--- config.mk ---
export PLATFORM = asap7
export DESIGN_NAME = pipe_stage_reg
export DESIGN_NICKNAME = d
export VERILOG_FILES = /design/src/rtl/pipe_pkg.sv /design/src/rtl/pipe_sat_counter.sv /design/src/rtl/pipe_stage_reg.sv
export SDC_FILE = /design/constraint.sdc
export NUM_CORES = 1
export LEC_CHECK = 0
export BUFFER_PORTS_ARGS = -buffer_cell BUFx3_ASAP7_75t_R
export CAP_MARGIN = 25
export CORE_MARGIN = 1
export CORE_UTILIZATION = 55
export CORNER = BC
export DETAILED_ROUTE_END_ITERATION = 6
export HOLD_SLACK_MARGIN = 6.0
export PLACE_DENSITY = 0.91
export SKIP_LAST_GASP = 1
export SYNTH_ARGS = -nofsm -noshare
export SYNTH_HDL_FRONTEND = slang
export SYNTH_SLANG_ARGS = --single-unit
export TNS_END_PERCENT = 30
--- constraint.sdc ---
# times in ps, capacitances in fF
create_clock -name clk -period 340 [get_ports clk]
set_input_delay 17 -clock clk [delete_from_list [all_inputs] [get_ports clk]]
set_output_delay 17 -clock clk [all_outputs]
set_load 5 [all_outputs]
--- src/rtl/pipe_pkg.sv ---
// pipe_pkg: shared types and constants for the generic pipeline stage register.
//   pipe_state_t : occupancy of a stage register (EMPTY / ONE / TWO entries)
//   RV32I_NOP    : addi x0,x0,0 -- the bubble payload when the datapath is an instruction
package pipe_pkg;

  typedef enum logic [1:0] {
    EMPTY = 2'd0,
    ONE   = 2'd1,
    TWO   = 2'd2
  } pipe_state_t;

  localparam logic [31:0] RV32I_NOP = 32'h0000_0013;

endpackage

--- src/rtl/pipe_sat_counter.sv ---
// pipe_sat_counter: saturating up-counter with synchronous clear.
//   clk, rst_n : clock, async active-low reset
//   inc        : add one this cycle (ignored once all ones)
//   clr        : synchronous clear, wins over inc
//   cnt        : current count
module pipe_sat_counter #(
  parameter int CNT_W = 16
) (
  input  logic             clk,
  input  logic             rst_n,
  input  logic             inc,
  input  logic             clr,
  output logic [CNT_W-1:0] cnt
);

  logic [CNT_W-1:0] cnt_q, cnt_d;

  always_comb begin
    cnt_d = cnt_q;
    if (clr)                        cnt_d = '0;
    else if (inc && (cnt_q != '1))  cnt_d = cnt_q + CNT_W'(1);
  end

  always_ff @(posedge clk or negedge rst_n) begin
    if (!rst_n) cnt_q <= '0;
    else        cnt_q <= cnt_d;
  end

  assign cnt = cnt_q;

endmodule

--- src/rtl/pipe_stage_reg.sv ---
// pipe_stage_reg: reusable pipeline stage register (replaces fixed IF/ID, ID/EX,
// EX/MEM, MEM/WB registers) with valid/ready handshake, optional 2-entry skid,
// flush with bubble injection and a saturating back-pressure counter.
//   clk, rst_n          : clock, async active-low reset
//   in_valid/in_ready   : upstream handshake; in_data/in_ctrl payload
//   flush               : synchronous kill of every held entry
//   out_valid/out_ready : downstream handshake; out_data/out_ctrl payload
//                         (out_ctrl is forced to zero on a bubble)
//   stall_cnt/stall_clr : cycles with out_valid && !out_ready, saturating; clear
module pipe_stage_reg
  import pipe_pkg::*;
#(
  parameter int                 DATA_W     = 32,
  parameter int                 CTRL_W     = 8,
  parameter logic [DATA_W-1:0]  FLUSH_DATA = DATA_W'(RV32I_NOP),
  parameter int                 SKID       = 1,
  parameter int                 CNT_W      = 16
) (
  input  logic              clk,
  input  logic              rst_n,
  input  logic              in_valid,
  output logic              in_ready,
  input  logic [DATA_W-1:0] in_data,
  input  logic [CTRL_W-1:0] in_ctrl,
  input  logic              flush,
  output logic              out_valid,
  input  logic              out_ready,
  output logic [DATA_W-1:0] out_data,
  output logic [CTRL_W-1:0] out_ctrl,
  output logic [CNT_W-1:0]  stall_cnt,
  input  logic              stall_clr
);

  pipe_state_t       state_q;
  logic [DATA_W-1:0] main_data_q, skid_data_q;
  logic [CTRL_W-1:0] main_ctrl_q, skid_ctrl_q;
  logic              fire_in, fire_out;

  // Skid mode decodes ready from state only, which breaks the out_ready ->
  // in_ready timing path. Without skid, a full register can still accept when
  // it is being drained the same cycle. Both are held low during reset.
  generate
    if (SKID != 0) begin : g_skid_rdy
      assign in_ready = rst_n && (state_q != TWO);
    end else begin : g_pass_rdy
      assign in_ready = rst_n && ((state_q == EMPTY) || out_ready);
    end
  endgenerate

  assign out_valid = (state_q != EMPTY);
  assign fire_in   = in_valid  && in_ready;
  assign fire_out  = out_valid && out_ready;

  assign out_data  = main_data_q;
  // Main ctrl keeps its last value after a drain; gate it so downstream write
  // enables never see a stale control word on a bubble.
  assign out_ctrl  = out_valid ? main_ctrl_q : '0;

  always_ff @(posedge clk or negedge rst_n) begin
    if (!rst_n) begin
      state_q     <= EMPTY;
      main_data_q <= FLUSH_DATA;
      main_ctrl_q <= '0;
      skid_data_q <= '0;
      skid_ctrl_q <= '0;
    end else if (flush) begin
      // Any entry offered this cycle is dropped; the current head may still
      // have been consumed downstream, which needs no action here.
      state_q     <= EMPTY;
      main_data_q <= FLUSH_DATA;
      main_ctrl_q <= '0;
      skid_data_q <= '0;
      skid_ctrl_q <= '0;
    end else begin
      unique case (state_q)
        EMPTY: begin
          if (fire_in) begin
            state_q     <= ONE;
            main_data_q <= in_data;
            main_ctrl_q <= in_ctrl;
          end
        end
        ONE: begin
          if (fire_in && fire_out) begin
            main_data_q <= in_data;
            main_ctrl_q <= in_ctrl;
          end else if (fire_out) begin
            state_q <= EMPTY;
          end else if (fire_in && (SKID != 0)) begin
            // Head is stalled: park the new entry behind it.
            state_q     <= TWO;
            skid_data_q <= in_data;
            skid_ctrl_q <= in_ctrl;
          end
        end
        TWO: begin
          if (fire_out) begin
            state_q     <= ONE;
            main_data_q <= skid_data_q;
            main_ctrl_q <= skid_ctrl_q;
          end
        end
        default: state_q <= EMPTY;
      endcase
    end
  end

  pipe_sat_counter #(
    .CNT_W (CNT_W)
  ) u_stall_cnt (
    .clk   (clk),
    .rst_n (rst_n),
    .inc   (out_valid && !out_ready),
    .clr   (stall_clr),
    .cnt   (stall_cnt)
  );

endmodule

; ---- After elaboration in Yosys (flattened, before gate mapping)
; Cells that the tools add are included.
[op_classes]
n_addsub = 1
eq_ne = 11
mux = 28
n_reduce_logical = 16
[op_table]
columns = cell, n
row1 = $mux 32, 8
row2 = $pmux 32 s3, 1
row3 = $mux 8, 9
row4 = $mux 16, 2
row5 = $pmux 8 s3, 1
row6 = $add 16x1->16 const B, 1
row7 = $ne 16x16->1 const B, 1
row8 = $mux 2, 6
row9 = $ne 3x3->1 const B, 4
row10 = $reduce_and 4->1, 3
row11 = $reduce_bool 2->1, 4
row12 = $logic_and 1x1->1, 6
row13 = $ne 2x2->1 const B, 3
row14 = $pmux 2 s3, 1
row15 = $ne 4x4->1 const B, 1
row16 = $reduce_bool 4->1, 1
row17 = $eq 2x1->1 const B, 1
row18 = $eq 2x2->1 const B, 1
row19 = $logic_not 2->1, 1
row20 = $logic_not 1->1, 1
[word_totals]
ff_bits = 98
in_bits = 46
output_inout_bits = 58

; ---- Depth between registers and ports, before layout
; Gate-level depths: netlist (run 1).
[depth]
ltp_word = 8
ltp_mapped = 7

; ---- Hierarchy
; A second synthesis (run 1) with hierarchy kept.
[unflattened]
cells_unflattened = 528
hier_area_um2 = 78.790
[modules_own_cells]
columns = module, instances, cells_each, area_each_um2
row1 = pipe_stage_reg, 1, 435, 65.931
row2 = pipe_sat_counter, 1, 93, 12.860

; ---- Least setup slack after synthesis (run 1)
; OpenSTA, ideal clock, no wires.
[synth_timing]
path_kind = flip-flop to flip-flop
start = register u_stall_cnt.cnt_q[0], in the netlist u_stall_cnt.cnt[0]
end = register u_stall_cnt.cnt_q[12], in the netlist u_stall_cnt.cnt[12]
setup_ps = 14.8
t_arrival_ps = 177.7
required_time_ps = 325.2
setup_slack_ps = 147.6
path_stages_with_launch = 7
path_cell_list = DFFASRHQNx1 -> BUFx6f -> OR4x2 -> OR3x2 -> OR3x1 -> NAND2x1 -> AND3x2
[synth_between]
elab_chain_len = 3
word_cells_on_any_way = 6
cone_classes = add/sub: 1 / eq/ne: 1 / mux: 2 / reduce/logical: 2
[synth_lines]
columns = element, line
row1 = from (decl), pipe_sat_counter.sv:16  ; logic [CNT_W-1:0] cnt_q, cnt_d;
row2 = from (signal assigned), pipe_sat_counter.sv:26  ; else cnt_q <= cnt_d;
row3 = $add 16x1->16 or $ne 16x16->1 (tied branches), pipe_sat_counter.sv:21  ; else if (inc && (cnt_q != '1)) cnt_d = cnt_q + CNT_W'(1);
row4 = $mux 16 or $logic_and 1x1->1 (tied branches), pipe_sat_counter.sv:21
row5 = $mux 16 or $reduce_bool 2->1 (tied branches), -
; Several ways; a longest one is shown, not always the timed one. The select of a mux whose other input is x is not followed.
; A chain may end at the register's enable or synchronous reset.

; ---- Worst setup path after layout (run 1)
[layout_timing]
start = register state_q[1]
end = output in_ready
[layout_between]
elab_chain_len = 2
[layout_lines]
columns = element, line
row1 = from (decl), pipe_stage_reg.sv:34  ; pipe_state_t state_q;
row2 = from (signal assigned), pipe_stage_reg.sv:61  ; state_q <= EMPTY;
row3 = from (signal assigned), pipe_stage_reg.sv:69  ; state_q <= EMPTY;
row4 = from (signal assigned), pipe_stage_reg.sv:78  ; state_q <= ONE;
row5 = $ne 2x2->1, pipe_stage_reg.sv:44  ; assign in_ready = rst_n && (state_q != TWO);
row6 = $logic_and 1x1->1, pipe_stage_reg.sv:44
row7 = to (decl), pipe_stage_reg.sv:22  ; output logic in_ready,
; No other way between the ends.

==> results of run 1 <==
where the power goes:
part	switching (W)	internal (W)
Sequential	0.00000958	0.000290
Clock	0.000160	0.0000782
Combinational	0.000114	0.0000870
Total	0.000284	0.000455
routing by layer:
layer / wire (um) / track usage / vias to the layer above
M7: 0 / 0 / -
M6: 0 / 0 / 0
M5: 76 / 0.0436 / 0
M4: 242 / 0.0336 / 83
M3: 921 / 0.267 / 594
M2: 546 / 0.268 / 3323
M1: - / - / 2272
placed cells by master, fill, tap and decap left out, drive strengths merged:
cell type  synthesis  final
XNOR2              3      3
OR3               13     13
NAND2              7      7
OR4                2      2
AND2               7      7
DFFASRHQN         98     98
TIEHI              1     98
AO21              86     86
NOR2              13     13
BUF               38    251
OAI21              7      7
OR2                5      5
CKINVDC            0      1
AND3              88     88
AOI21              3      3
AOI211             2      2
AND4               2      2
OA211              2      2
OR5                2      2
OA21               3      3
AO22              41     41
NOR3               2      2
INV              102    108
flip-flops by register name, indices dropped and copies added (netlist names):
register         cells
skid_ctrl_q          8
skid_data_q         32
main_ctrl_q          8
out_data            32
u_stall_cnt.cnt     16
state_q              2
metrics by stage:
| stage | util | cell area (um^2) | std cells | total power, W |
|---|---|---|---|---|
| global placement | 0.666 | 86.4 | 780 | 0.000478 |
| global route | 0.753 | 97.8 | 928 | 0.000761 |
| floorplan | - | 77.1 | 624 | 0.000423 |
| detailed placement | 0.666 | 86.4 | 780 | 0.000481 |
| finish | 0.753 | 97.8 | 928 | 0.000739 |
| CTS | 0.753 | 97.7 | 927 | 0.000736 |
layout make-up:
type / count / share of cell area
Sequential cell: 98 / 0.380
Multi-Input combinational cell: 288 / 0.289
Timing Repair Buffer: 242 / 0.199
Inverter: 102 / 0.0458
Tie cell: 98 / 0.0438
Tap cell: 84 / 0.0250
Clock buffer: 9 / 0.00939
Clock inverter: 7 / 0.00850
worst max-delay path, cell delays in order (launching register included):
cell and delay [ps]:
DFFASRHQNx1 64, INVx2 36, NAND2x1 59, BUFx6f 30, AND2x2 22, BUFx3 16
cells by family after synthesis:
group / synth area share
XOR/XNOR: 0.00701
other: 0.000601
AND/OR/NAND/NOR: 0.176
buffers and inverters: 0.101
flip-flops: 0.510
AO/OA/AOI/OAI: 0.205
how the worst min path moves through the flow:
stage          cells past startpoint                         endpoint       from  slack (ps)
5_1_grt                            4          out_data[0]$_DFFE_PN1P_      flush          10
3_5_place_dp                       2  u_stall_cnt.cnt[15]$_DFFE_PN0P_  stall_clr          25
2_1_floorplan                      0          out_data[0]$_DFFE_PN1P_      rst_n          -9
4_1_cts                            5           state_q[1]$_DFFE_PN0P_   in_valid           8
6_report                           5           state_q[1]$_DFFE_PN0P_   in_valid          11
3_3_place_gp                       2  u_stall_cnt.cnt[15]$_DFFE_PN0P_  stall_clr          24
==> results.txt, run 1 <==
Outcome = complete, no violations
Most frequent cell after synthesis = INVx1
Pin count of the biggest net entering global routing = 103
Synth top area cells = DFFASRHQNx1 (51%), AND3x1 (10%), AO21x1 (10%), AO22x1 (7.4%), INVx1 (6.1%)
Reg2Reg Setup Slack = 61 ps
Area growth from synthesis to layout = 34.3%
Critical Path End Type = output pin
Post-synth top cells = INVx1 (101), DFFASRHQNx1 (98), AND3x1 (86), AO21x1 (86), AO22x1 (41)
Gp weighted congestion = 0.556
RSZ-0062 raised after global routing = false
Worst Hold Class = in2reg
Ys async rst share = 1.00
Routed Antenna Nets = 0
N_diodes = 0
Core area = 130 um^2
Place WS = 75.6 ps
Final TNS setup = 0 ps
Vias per cell = 6.76
DP Wirelength = 1090 um
Congestion Overflow GR = 0
Worst Path Required = 323 ps
CP Launch Type = flip-flop
Final hold viol count = 0
Max VDD drop = 3250 uV
Final min period = 306 ps
Most common flop cell mapped by yosys = DFFASRHQNx1
Wire per inst = 1.93 um
Slew margin rel. = 0.496
Worst EP arrival = 290 ps
Synthesized cell area = 72.8 um^2
Detailed Route Iter0 Violations = 98
Cell taking the most area after synthesis = DFFASRHQNx1
Fin. max-slew vios = 0
CTS Sinks = 98
Setup crit start = state_q[1]$_DFFE_PN0P_
Max-cap violations = 0
Instance count of the mapped netlist = 527
Part of the Yosys area used for sequential elements = 0.510
Wirelength, routed = 1790 um
Num CTS Buffers = 9
DIE WIDTH = 13.5 um
PortBufs = 103
Starting Density = 0.561
CTS H-tree depth = 3
Register Area = 37.1 um^2
Yosys cell types = 31
Total global-route track usage = 0.125
Pre-antenna DRT Iters = 4
Clk buf depth = 2
R2r endpoint = out_data[28]$_DFFE_PN0P_
Synthesized area per cell = 0.138 um^2
Critical path class = reg2out
Setup-failing EPs final = 0
Fin nets = 885
Skew-Pair Late Insertion Delay = 49 ps
Die height = 13.5 um
Tcrit/Tclk final = 0.901
Vias in the first global route = 6050
Top-area cell type share of the netlist area = 0.510
Via Count = 6272
CTS tree = done
Fill cell count = 583
Root buffer cell = BUFx4
WHS = 10.7 ps
PostCTS Resize Cnt = 0
Yosys warns = 1
Post-CTS setup buffer count = 0
Die Area = 182 um^2
Worst reg-to-reg path cell count = 6
Pwr dens = 7560 mW/mm^2
Fraction of layout cells with a size suffix above 1 = 0.336
Crit-path max FO = 27
Ports = 104
Post-route setup slack = 33.5 ps
Row count = 42
Fmax = 3260 MHz
Pleak = 46.6 nW
Cts hold-fix bufs = 131
Area of the multi-input gates = 28.3 um^2
Clk_skew = 3.29 ps
Reg clk slew, reported paths = 22 ps
RR Startpoint = state_q[1]$_DFFE_PN0P_
Worst-Margin Slew = 161 ps
First-pass GRT wire length = 2940 um
Worst Setup EP = in_ready
Flops & latches, synth = 98
# DRC = 0
Power figures use the tool's default switching activity.
==> run 2, diff against run 1 <==
--- a/config.mk
+++ b/config.mk
@@ -5,14 +5,14 @@
 export SDC_FILE = /design/constraint.sdc
 export NUM_CORES = 1
 export LEC_CHECK = 0
-export BUFFER_PORTS_ARGS = -buffer_cell BUFx3_ASAP7_75t_R
 export CAP_MARGIN = 25
 export CORE_MARGIN = 1
 export CORE_UTILIZATION = 55
 export CORNER = BC
 export DETAILED_ROUTE_END_ITERATION = 6
+export DONT_BUFFER_PORTS = 1
 export HOLD_SLACK_MARGIN = 6.0
-export PLACE_DENSITY = 0.91
+export PLACE_DENSITY = 0.84
 export SKIP_LAST_GASP = 1
 export SYNTH_ARGS = -nofsm -noshare
 export SYNTH_HDL_FRONTEND = slang
==> results.txt, run 2 (synthesized netlist as in run 1, its figures left out) <==
Pwr dens = 7820 mW/mm^2
WHS = 13.5 ps
Hold_sp = flush
DP Wirelength = 988 um
DIE WIDTH = 13.5 um
Vias per cell = 6.79
Wire per inst = 1.90 um
Detailed Route Iter0 Violations = 148
Tcrit/Tclk final = 0.853
Crit path top cell by count = BUFx3
Hold Path End = out_data[1]$_DFFE_PN1P_
Reg2Reg Setup Slack = 70 ps
RR Startpoint = state_q[1]$_DFFE_PN0P_
Logic pwr share = 0.238
Pin count of the biggest net entering global routing = 76
Final hold viol count = 0
Total global-route track usage = 0.110
Place WS = 88.7 ps
Via Count = 5941
Worst reg-to-reg path cell count = 8
Outcome = complete, no violations
Final TNS setup = 0 ps
Fraction of layout cells with a size suffix above 1 = 0.292
Fmax = 3450 MHz
Slowest stage cell on the critical path = DFFASRHQNx1
Starting Density = 0.561
Reg clk slew, reported paths = 20 ps
Critical Path End Type = output pin
Pre-antenna DRT Iters = 5
Skew-Pair Late Insertion Delay = 48 ps
PortBufs = 0
WP buf/inv = 3
Clk buf depth = 2
Crit-path max FO = 26
Commonest non-fill, non-tap cells in the layout = BUFx2 (185), INVx1 (101), DFFASRHQNx1 (98), TIEHIx1 (98)
Final min period = 290 ps
# DRC = 0
Fin nets = 832
CTS Sinks = 98
Clock share of power = 0.348
Routed M2 length = 524 um
Pleak = 41.2 nW
Area growth from synthesis to layout = 26.9%
Switching portion of total power = 0.353
Die Area = 182 um^2
Routed Antenna Nets = 0
Critical Path Stages = 5
CTS tree = done
Critical path class = reg2out
Switch Pwr = 0.000255 W
Max-cap violations = 0
CP Launch Type = flip-flop
Worst EP arrival = 273 ps
Core area = 130 um^2
Slew margin rel. = 0.349
RSZ-0062 raised after global routing = false
Sequential share of power = 0.414
Worst Hold Class = in2reg
Setup-failing EPs final = 0
Commonest non-fill, non-tap cell in the layout = BUFx2
Gp weighted congestion = 0.542
CTS H-tree depth = 3
Crit path cell chain = INVx2, BUFx3, NAND2x1, BUFx3, AND2x2
Ports = 104
Wirelength, routed = 1660 um
Congestion Overflow GR = 0
Num CTS Buffers = 9
Root buffer cell = BUFx4
Die height = 13.5 um
Worst Path Required = 323 ps
Max VDD drop = 2830 uV
Hold Crit Depth = 4
WL M4 = 229 um
Row count = 42
Post-CTS setup buffer count = 0
N_diodes = 0
Post-route setup slack = 49.9 ps
CP top delay family = buffers and inverters
Clk_skew = 3.13 ps
Fin. max-slew vios = 0
Internal power = 0.000468 W
DR WL M3 = 834 um
R2r endpoint = out_data[4]$_DFFE_PN1P_
Worst-Margin Slew = 208 ps
Vias in the first global route = 5388
First-pass GRT wire length = 2570 um
Max stage delay on crit path = 63 ps
## run 2: how the worst max path moves through the flow
stage	slack, ps	startpoint	end
2_1_floorplan	148	u_stall_cnt.cnt[0]$_DFFE_PN0P_	u_stall_cnt.cnt[12]$_DFFE_PN0P_
3_3_place_gp	96	state_q[1]$_DFFE_PN0P_	out_data[3]$_DFFE_PN0P_
3_5_place_dp	89	state_q[1]$_DFFE_PN0P_	out_data[5]$_DFFE_PN0P_
4_1_cts	56	state_q[1]$_DFFE_PN0P_	in_ready
5_1_grt	39	state_q[1]$_DFFE_PN0P_	in_ready
6_report	50	state_q[1]$_DFFE_PN0P_	in_ready
## run 2: area by class of cell
| class | count | area [um^2] |
|---|---|---|
| sequential | 98 | 37.1 |
| timing repair buffer | 189 | 14.0 |
| inverter | 102 | 4.48 |
| tap | 84 | 2.45 |
| tie | 98 | 4.29 |
| clock buffer | 15 | 1.62 |
| multi-input combinational | 288 | 28.3 |
| clock inverter | 1 | 0.0875 |
| fill | 583 | 37.4 |
## run 2: routing by layer
layer,track usage,part of all wire,vias to the layer above
M1,-,-,2167
M2,0.232,0.32,3138
M3,0.231,0.50,539
M4,0.0351,0.14,97
M5,0.0416,0.045,0
M6,0,0,0
M7,0,0,-
## run 2: power by group through the flow
stage | registers (W) | logic [W] | clock network (W)
floorplan | 0.000306 | 0.000117 | 0
global placement | 0.000307 | 0.000118 | 0
detailed placement | 0.000308 | 0.000119 | 0
CTS | 0.000299 | 0.000159 | 0.000251
global route | 0.000300 | 0.000179 | 0.000265
finish | 0.000300 | 0.000172 | 0.000251
## run 2: timing repair
item                                   CTS  global route
endpoints found under the hold margin  194            38
hold buffers                           139            43
setup endpoints to repair                0             0
## run 2: worst register-to-register path, stage by stage, from the launching register on
cell         delay [ps]
DFFASRHQNx1          63
INVx2                34
BUFx3                42
NAND2x1              23
BUFx3                31
AO21x1               26
OA21x2               15
BUFx2                13
AO21x1               11
## run 2: metrics by stage
step                      instance area, um^2  utilization  power, W  instances
after floorplan                          77.1            -  0.000423        624
after global placement                   77.3        0.596  0.000425        677
after detailed placement                 77.3        0.596  0.000426        677
after CTS                                89.3        0.688  0.000709        832
after global routing                     92.4        0.712  0.000744        875
final                                    92.4        0.712  0.000723        875
==> run 3, diff against run 2 <==
--- a/config.mk
+++ b/config.mk
@@ -16,5 +16,7 @@
 export SKIP_LAST_GASP = 1
 export SYNTH_ARGS = -nofsm -noshare
 export SYNTH_HDL_FRONTEND = slang
+export SYNTH_HIERARCHICAL = 1
+export SYNTH_MINIMUM_KEEP_SIZE = 0
 export SYNTH_SLANG_ARGS = --single-unit
 export TNS_END_PERCENT = 30
==> results.txt, run 3 <==
Yosys cell types = 34
Max-cap violations = 0
Die height = 14.0 um
Fmax = 3790 MHz
Worst Path Required = 378 ps
RSZ-0062 raised after global routing = false
Reg clk slew, reported paths = 20 ps
Place WS = 98.9 ps
Synthesized cell area = 78.8 um^2
Max VDD drop = 2370 uV
Fin nets = 818
# DRC = 0
DP Wirelength = 1020 um
Core area = 142 um^2
Setup-failing EPs final = 0
Final min period = 264 ps
Pleak = 41.3 nW
Reg2Reg Setup Slack = 76 ps
Top-area cell type share of the netlist area = 0.472
CTS Sinks = 98
CTS tree = done
Vias in the first global route = 5710
Wirelength, routed = 1780 um
Outcome = complete, no violations
First-pass GRT wire length = 2770 um
Tcrit/Tclk final = 0.776
Flops & latches, synth = 98
Total global-route track usage = 0.110
Critical path class = reg2reg
Gp weighted congestion = 0.562
R2r endpoint = out_data[5]$_DFFE_PN0P_
Critical Path End Type = flip-flop
Ys async rst share = 1.00
Congestion Overflow GR = 0
RR Startpoint = state_q[1]$_DFFE_PN0P_
Crit-path max FO = 40
Worst Setup EP = out_data[5]$_DFFE_PN0P_
Design Power = 0.000673 W
Slew margin rel. = 0.433
Vias per cell = 7.19
Worst EP arrival = 302 ps
Cell taking the most area after synthesis = DFFASRHQNx1
Commonest non-fill, non-tap cells in the layout = BUFx2 (178), DFFASRHQNx1 (98), TIEHIx1 (98)
Fraction of layout cells with a size suffix above 1 = 0.332
Most frequent cell after synthesis = DFFASRHQNx1
Root buffer cell = BUFx4
Synthesized area per cell = 0.149 um^2
CP Launch Type = flip-flop
Pwr dens = 6990 mW/mm^2
Most common flop cell mapped by yosys = DFFASRHQNx1
Final TNS setup = 0 ps
Commonest non-fill, non-tap cell in the layout = BUFx2
Area growth from synthesis to layout = 22.0%
Post-route setup slack = 76.3 ps
Clk buf depth = 2
Instance count of the mapped netlist = 528
PortBufs = 0
Clk_skew = 3.05 ps
Worst-Margin Slew = 181 ps
Ports = 104
CTS H-tree depth = 3
Die Area = 195 um^2
Detailed Route Iter0 Violations = 212
Wire per inst = 2.06 um
Skew-Pair Late Insertion Delay = 49 ps
WHS = 7.42 ps
Final hold viol count = 0
Worst reg-to-reg path cell count = 8
Part of the Yosys area used for sequential elements = 0.472
Fill cell count = 629
Row count = 44
N_diodes = 0
Num CTS Buffers = 9
DIE WIDTH = 14.0 um
Yosys warns = 33
Via Count = 6206
Fin. max-slew vios = 0
Post-synth top cells = DFFASRHQNx1 (98), INVx1 (96), OAI21x1 (78)
Synth top area cells = DFFASRHQNx1 (47%), OAI21x1 (12%), AO221x1 (6.8%), INVx1 (5.3%), AO22x2 (5.0%)
Pre-antenna DRT Iters = 4
Worst Hold Class = in2reg
Pin count of the biggest net entering global routing = 84
Setup crit start = state_q[1]$_DFFE_PN0P_
Routed Antenna Nets = 0
Starting Density = 0.556
-- run 3: cell types whose count changed in the layout (fill, tap and decap cells not counted), sizes merged, moves of 6 or more --
cell   change
AO221     +37
AND3      -74
AO21      -78
OR3       +36
BUF       -10
OR4        +6
OAI21     +71
-- run 3: worst min-delay path by stage --
stage | end | slack (ps) | depth (start not counted) | startpoint
global route | out_data[26]$_DFFE_PN0P_ | 6 | 5 | in_data[26]
floorplan | out_data[0]$_DFFE_PN1P_ | -9 | 0 | rst_n
finish | out_data[26]$_DFFE_PN0P_ | 7 | 5 | in_data[26]
CTS | skid_data_q[4]$_DFFE_PN0P_ | -10 | 3 | in_data[4]
detailed placement | out_data[25]$_DFFE_PN0P_ | 8 | 0 | rst_n
global placement | skid_data_q[10]$_DFFE_PN0P_ | 8 | 0 | rst_n
-- run 3: power breakdown --
| part | switching [W] | internal [W] | leakage (nW) | total, W |
|---|---|---|---|---|
| registers | 0.0000118 | 0.000269 | 9.99 | 0.000281 |
| logic | 0.0000985 | 0.0000504 | 30.1 | 0.000149 |
| clock network | 0.000140 | 0.000103 | 1.21 | 0.000243 |
-- run 3: kinds of logic (layout without fill, tap and decap cells) --
group	count (synthesis)	in the layout	synth area share
DFF	98	98	0.472
xor gates and xnor gates	2	2	0.00407
AOI/OAI and AO/OA	177	177	0.286
buffers and inverters	142	293	0.110
and+or+nand+nor	107	107	0.127
other	2	98	0.00111
-- run 3: critical path, cell delays in order, from the launching register on --
cell and delay, ps:
DFFASRHQNx1 47, BUFx3 38, INVx1 19, OR3x2 31, BUFx3 29, AO221x1 29, BUFx2 15, OAI21x1 5
BUFx2 17
-- run 3: repair_timing --
| action | 4_1_cts | 5_1_grt |
|---|---|---|
| setup endpoints to repair | 0 | 0 |
| setup buffers | 0 | 0 |
| hold buffers | 139 | 39 |
| hold endpoints to repair | 194 | 36 |
-- run 3: cell type report --
cell class	instances	area (um^2)	area share
tie	98	4.29	0.0446
clock buffer	12	1.40	0.0146
inverter	97	4.27	0.0444
timing repair buffer	182	13.5	0.140
clock inverter	2	0.146	0.00152
sequential	98	37.1	0.386
multi-input combinational	286	32.8	0.342
tap	88	2.57	0.0267
-- run 3: routing by layer --
layer / track usage / routed length [um] / vias to the layer above
M1: - / - / 2209
M2: 0.243 / 572 / 3358
M3: 0.231 / 934 / 556
M4: 0.0280 / 210 / 83
M5: 0.0339 / 64 / 0
M6: 0 / 0 / 0
M7: 0 / 0 / -
-- run 3: metrics by stage --
| stage | area (um^2) | utilization | instances |
|---|---|---|---|
| 2_1_floorplan | 83.0 | - | 624 |
| 3_3_place_gp | 81.5 | 0.575 | 671 |
| 3_5_place_dp | 81.5 | 0.575 | 671 |
| 4_1_cts | 93.3 | 0.658 | 824 |
| 5_1_grt | 96.2 | 0.678 | 863 |
| 6_report | 96.2 | 0.678 | 863 |
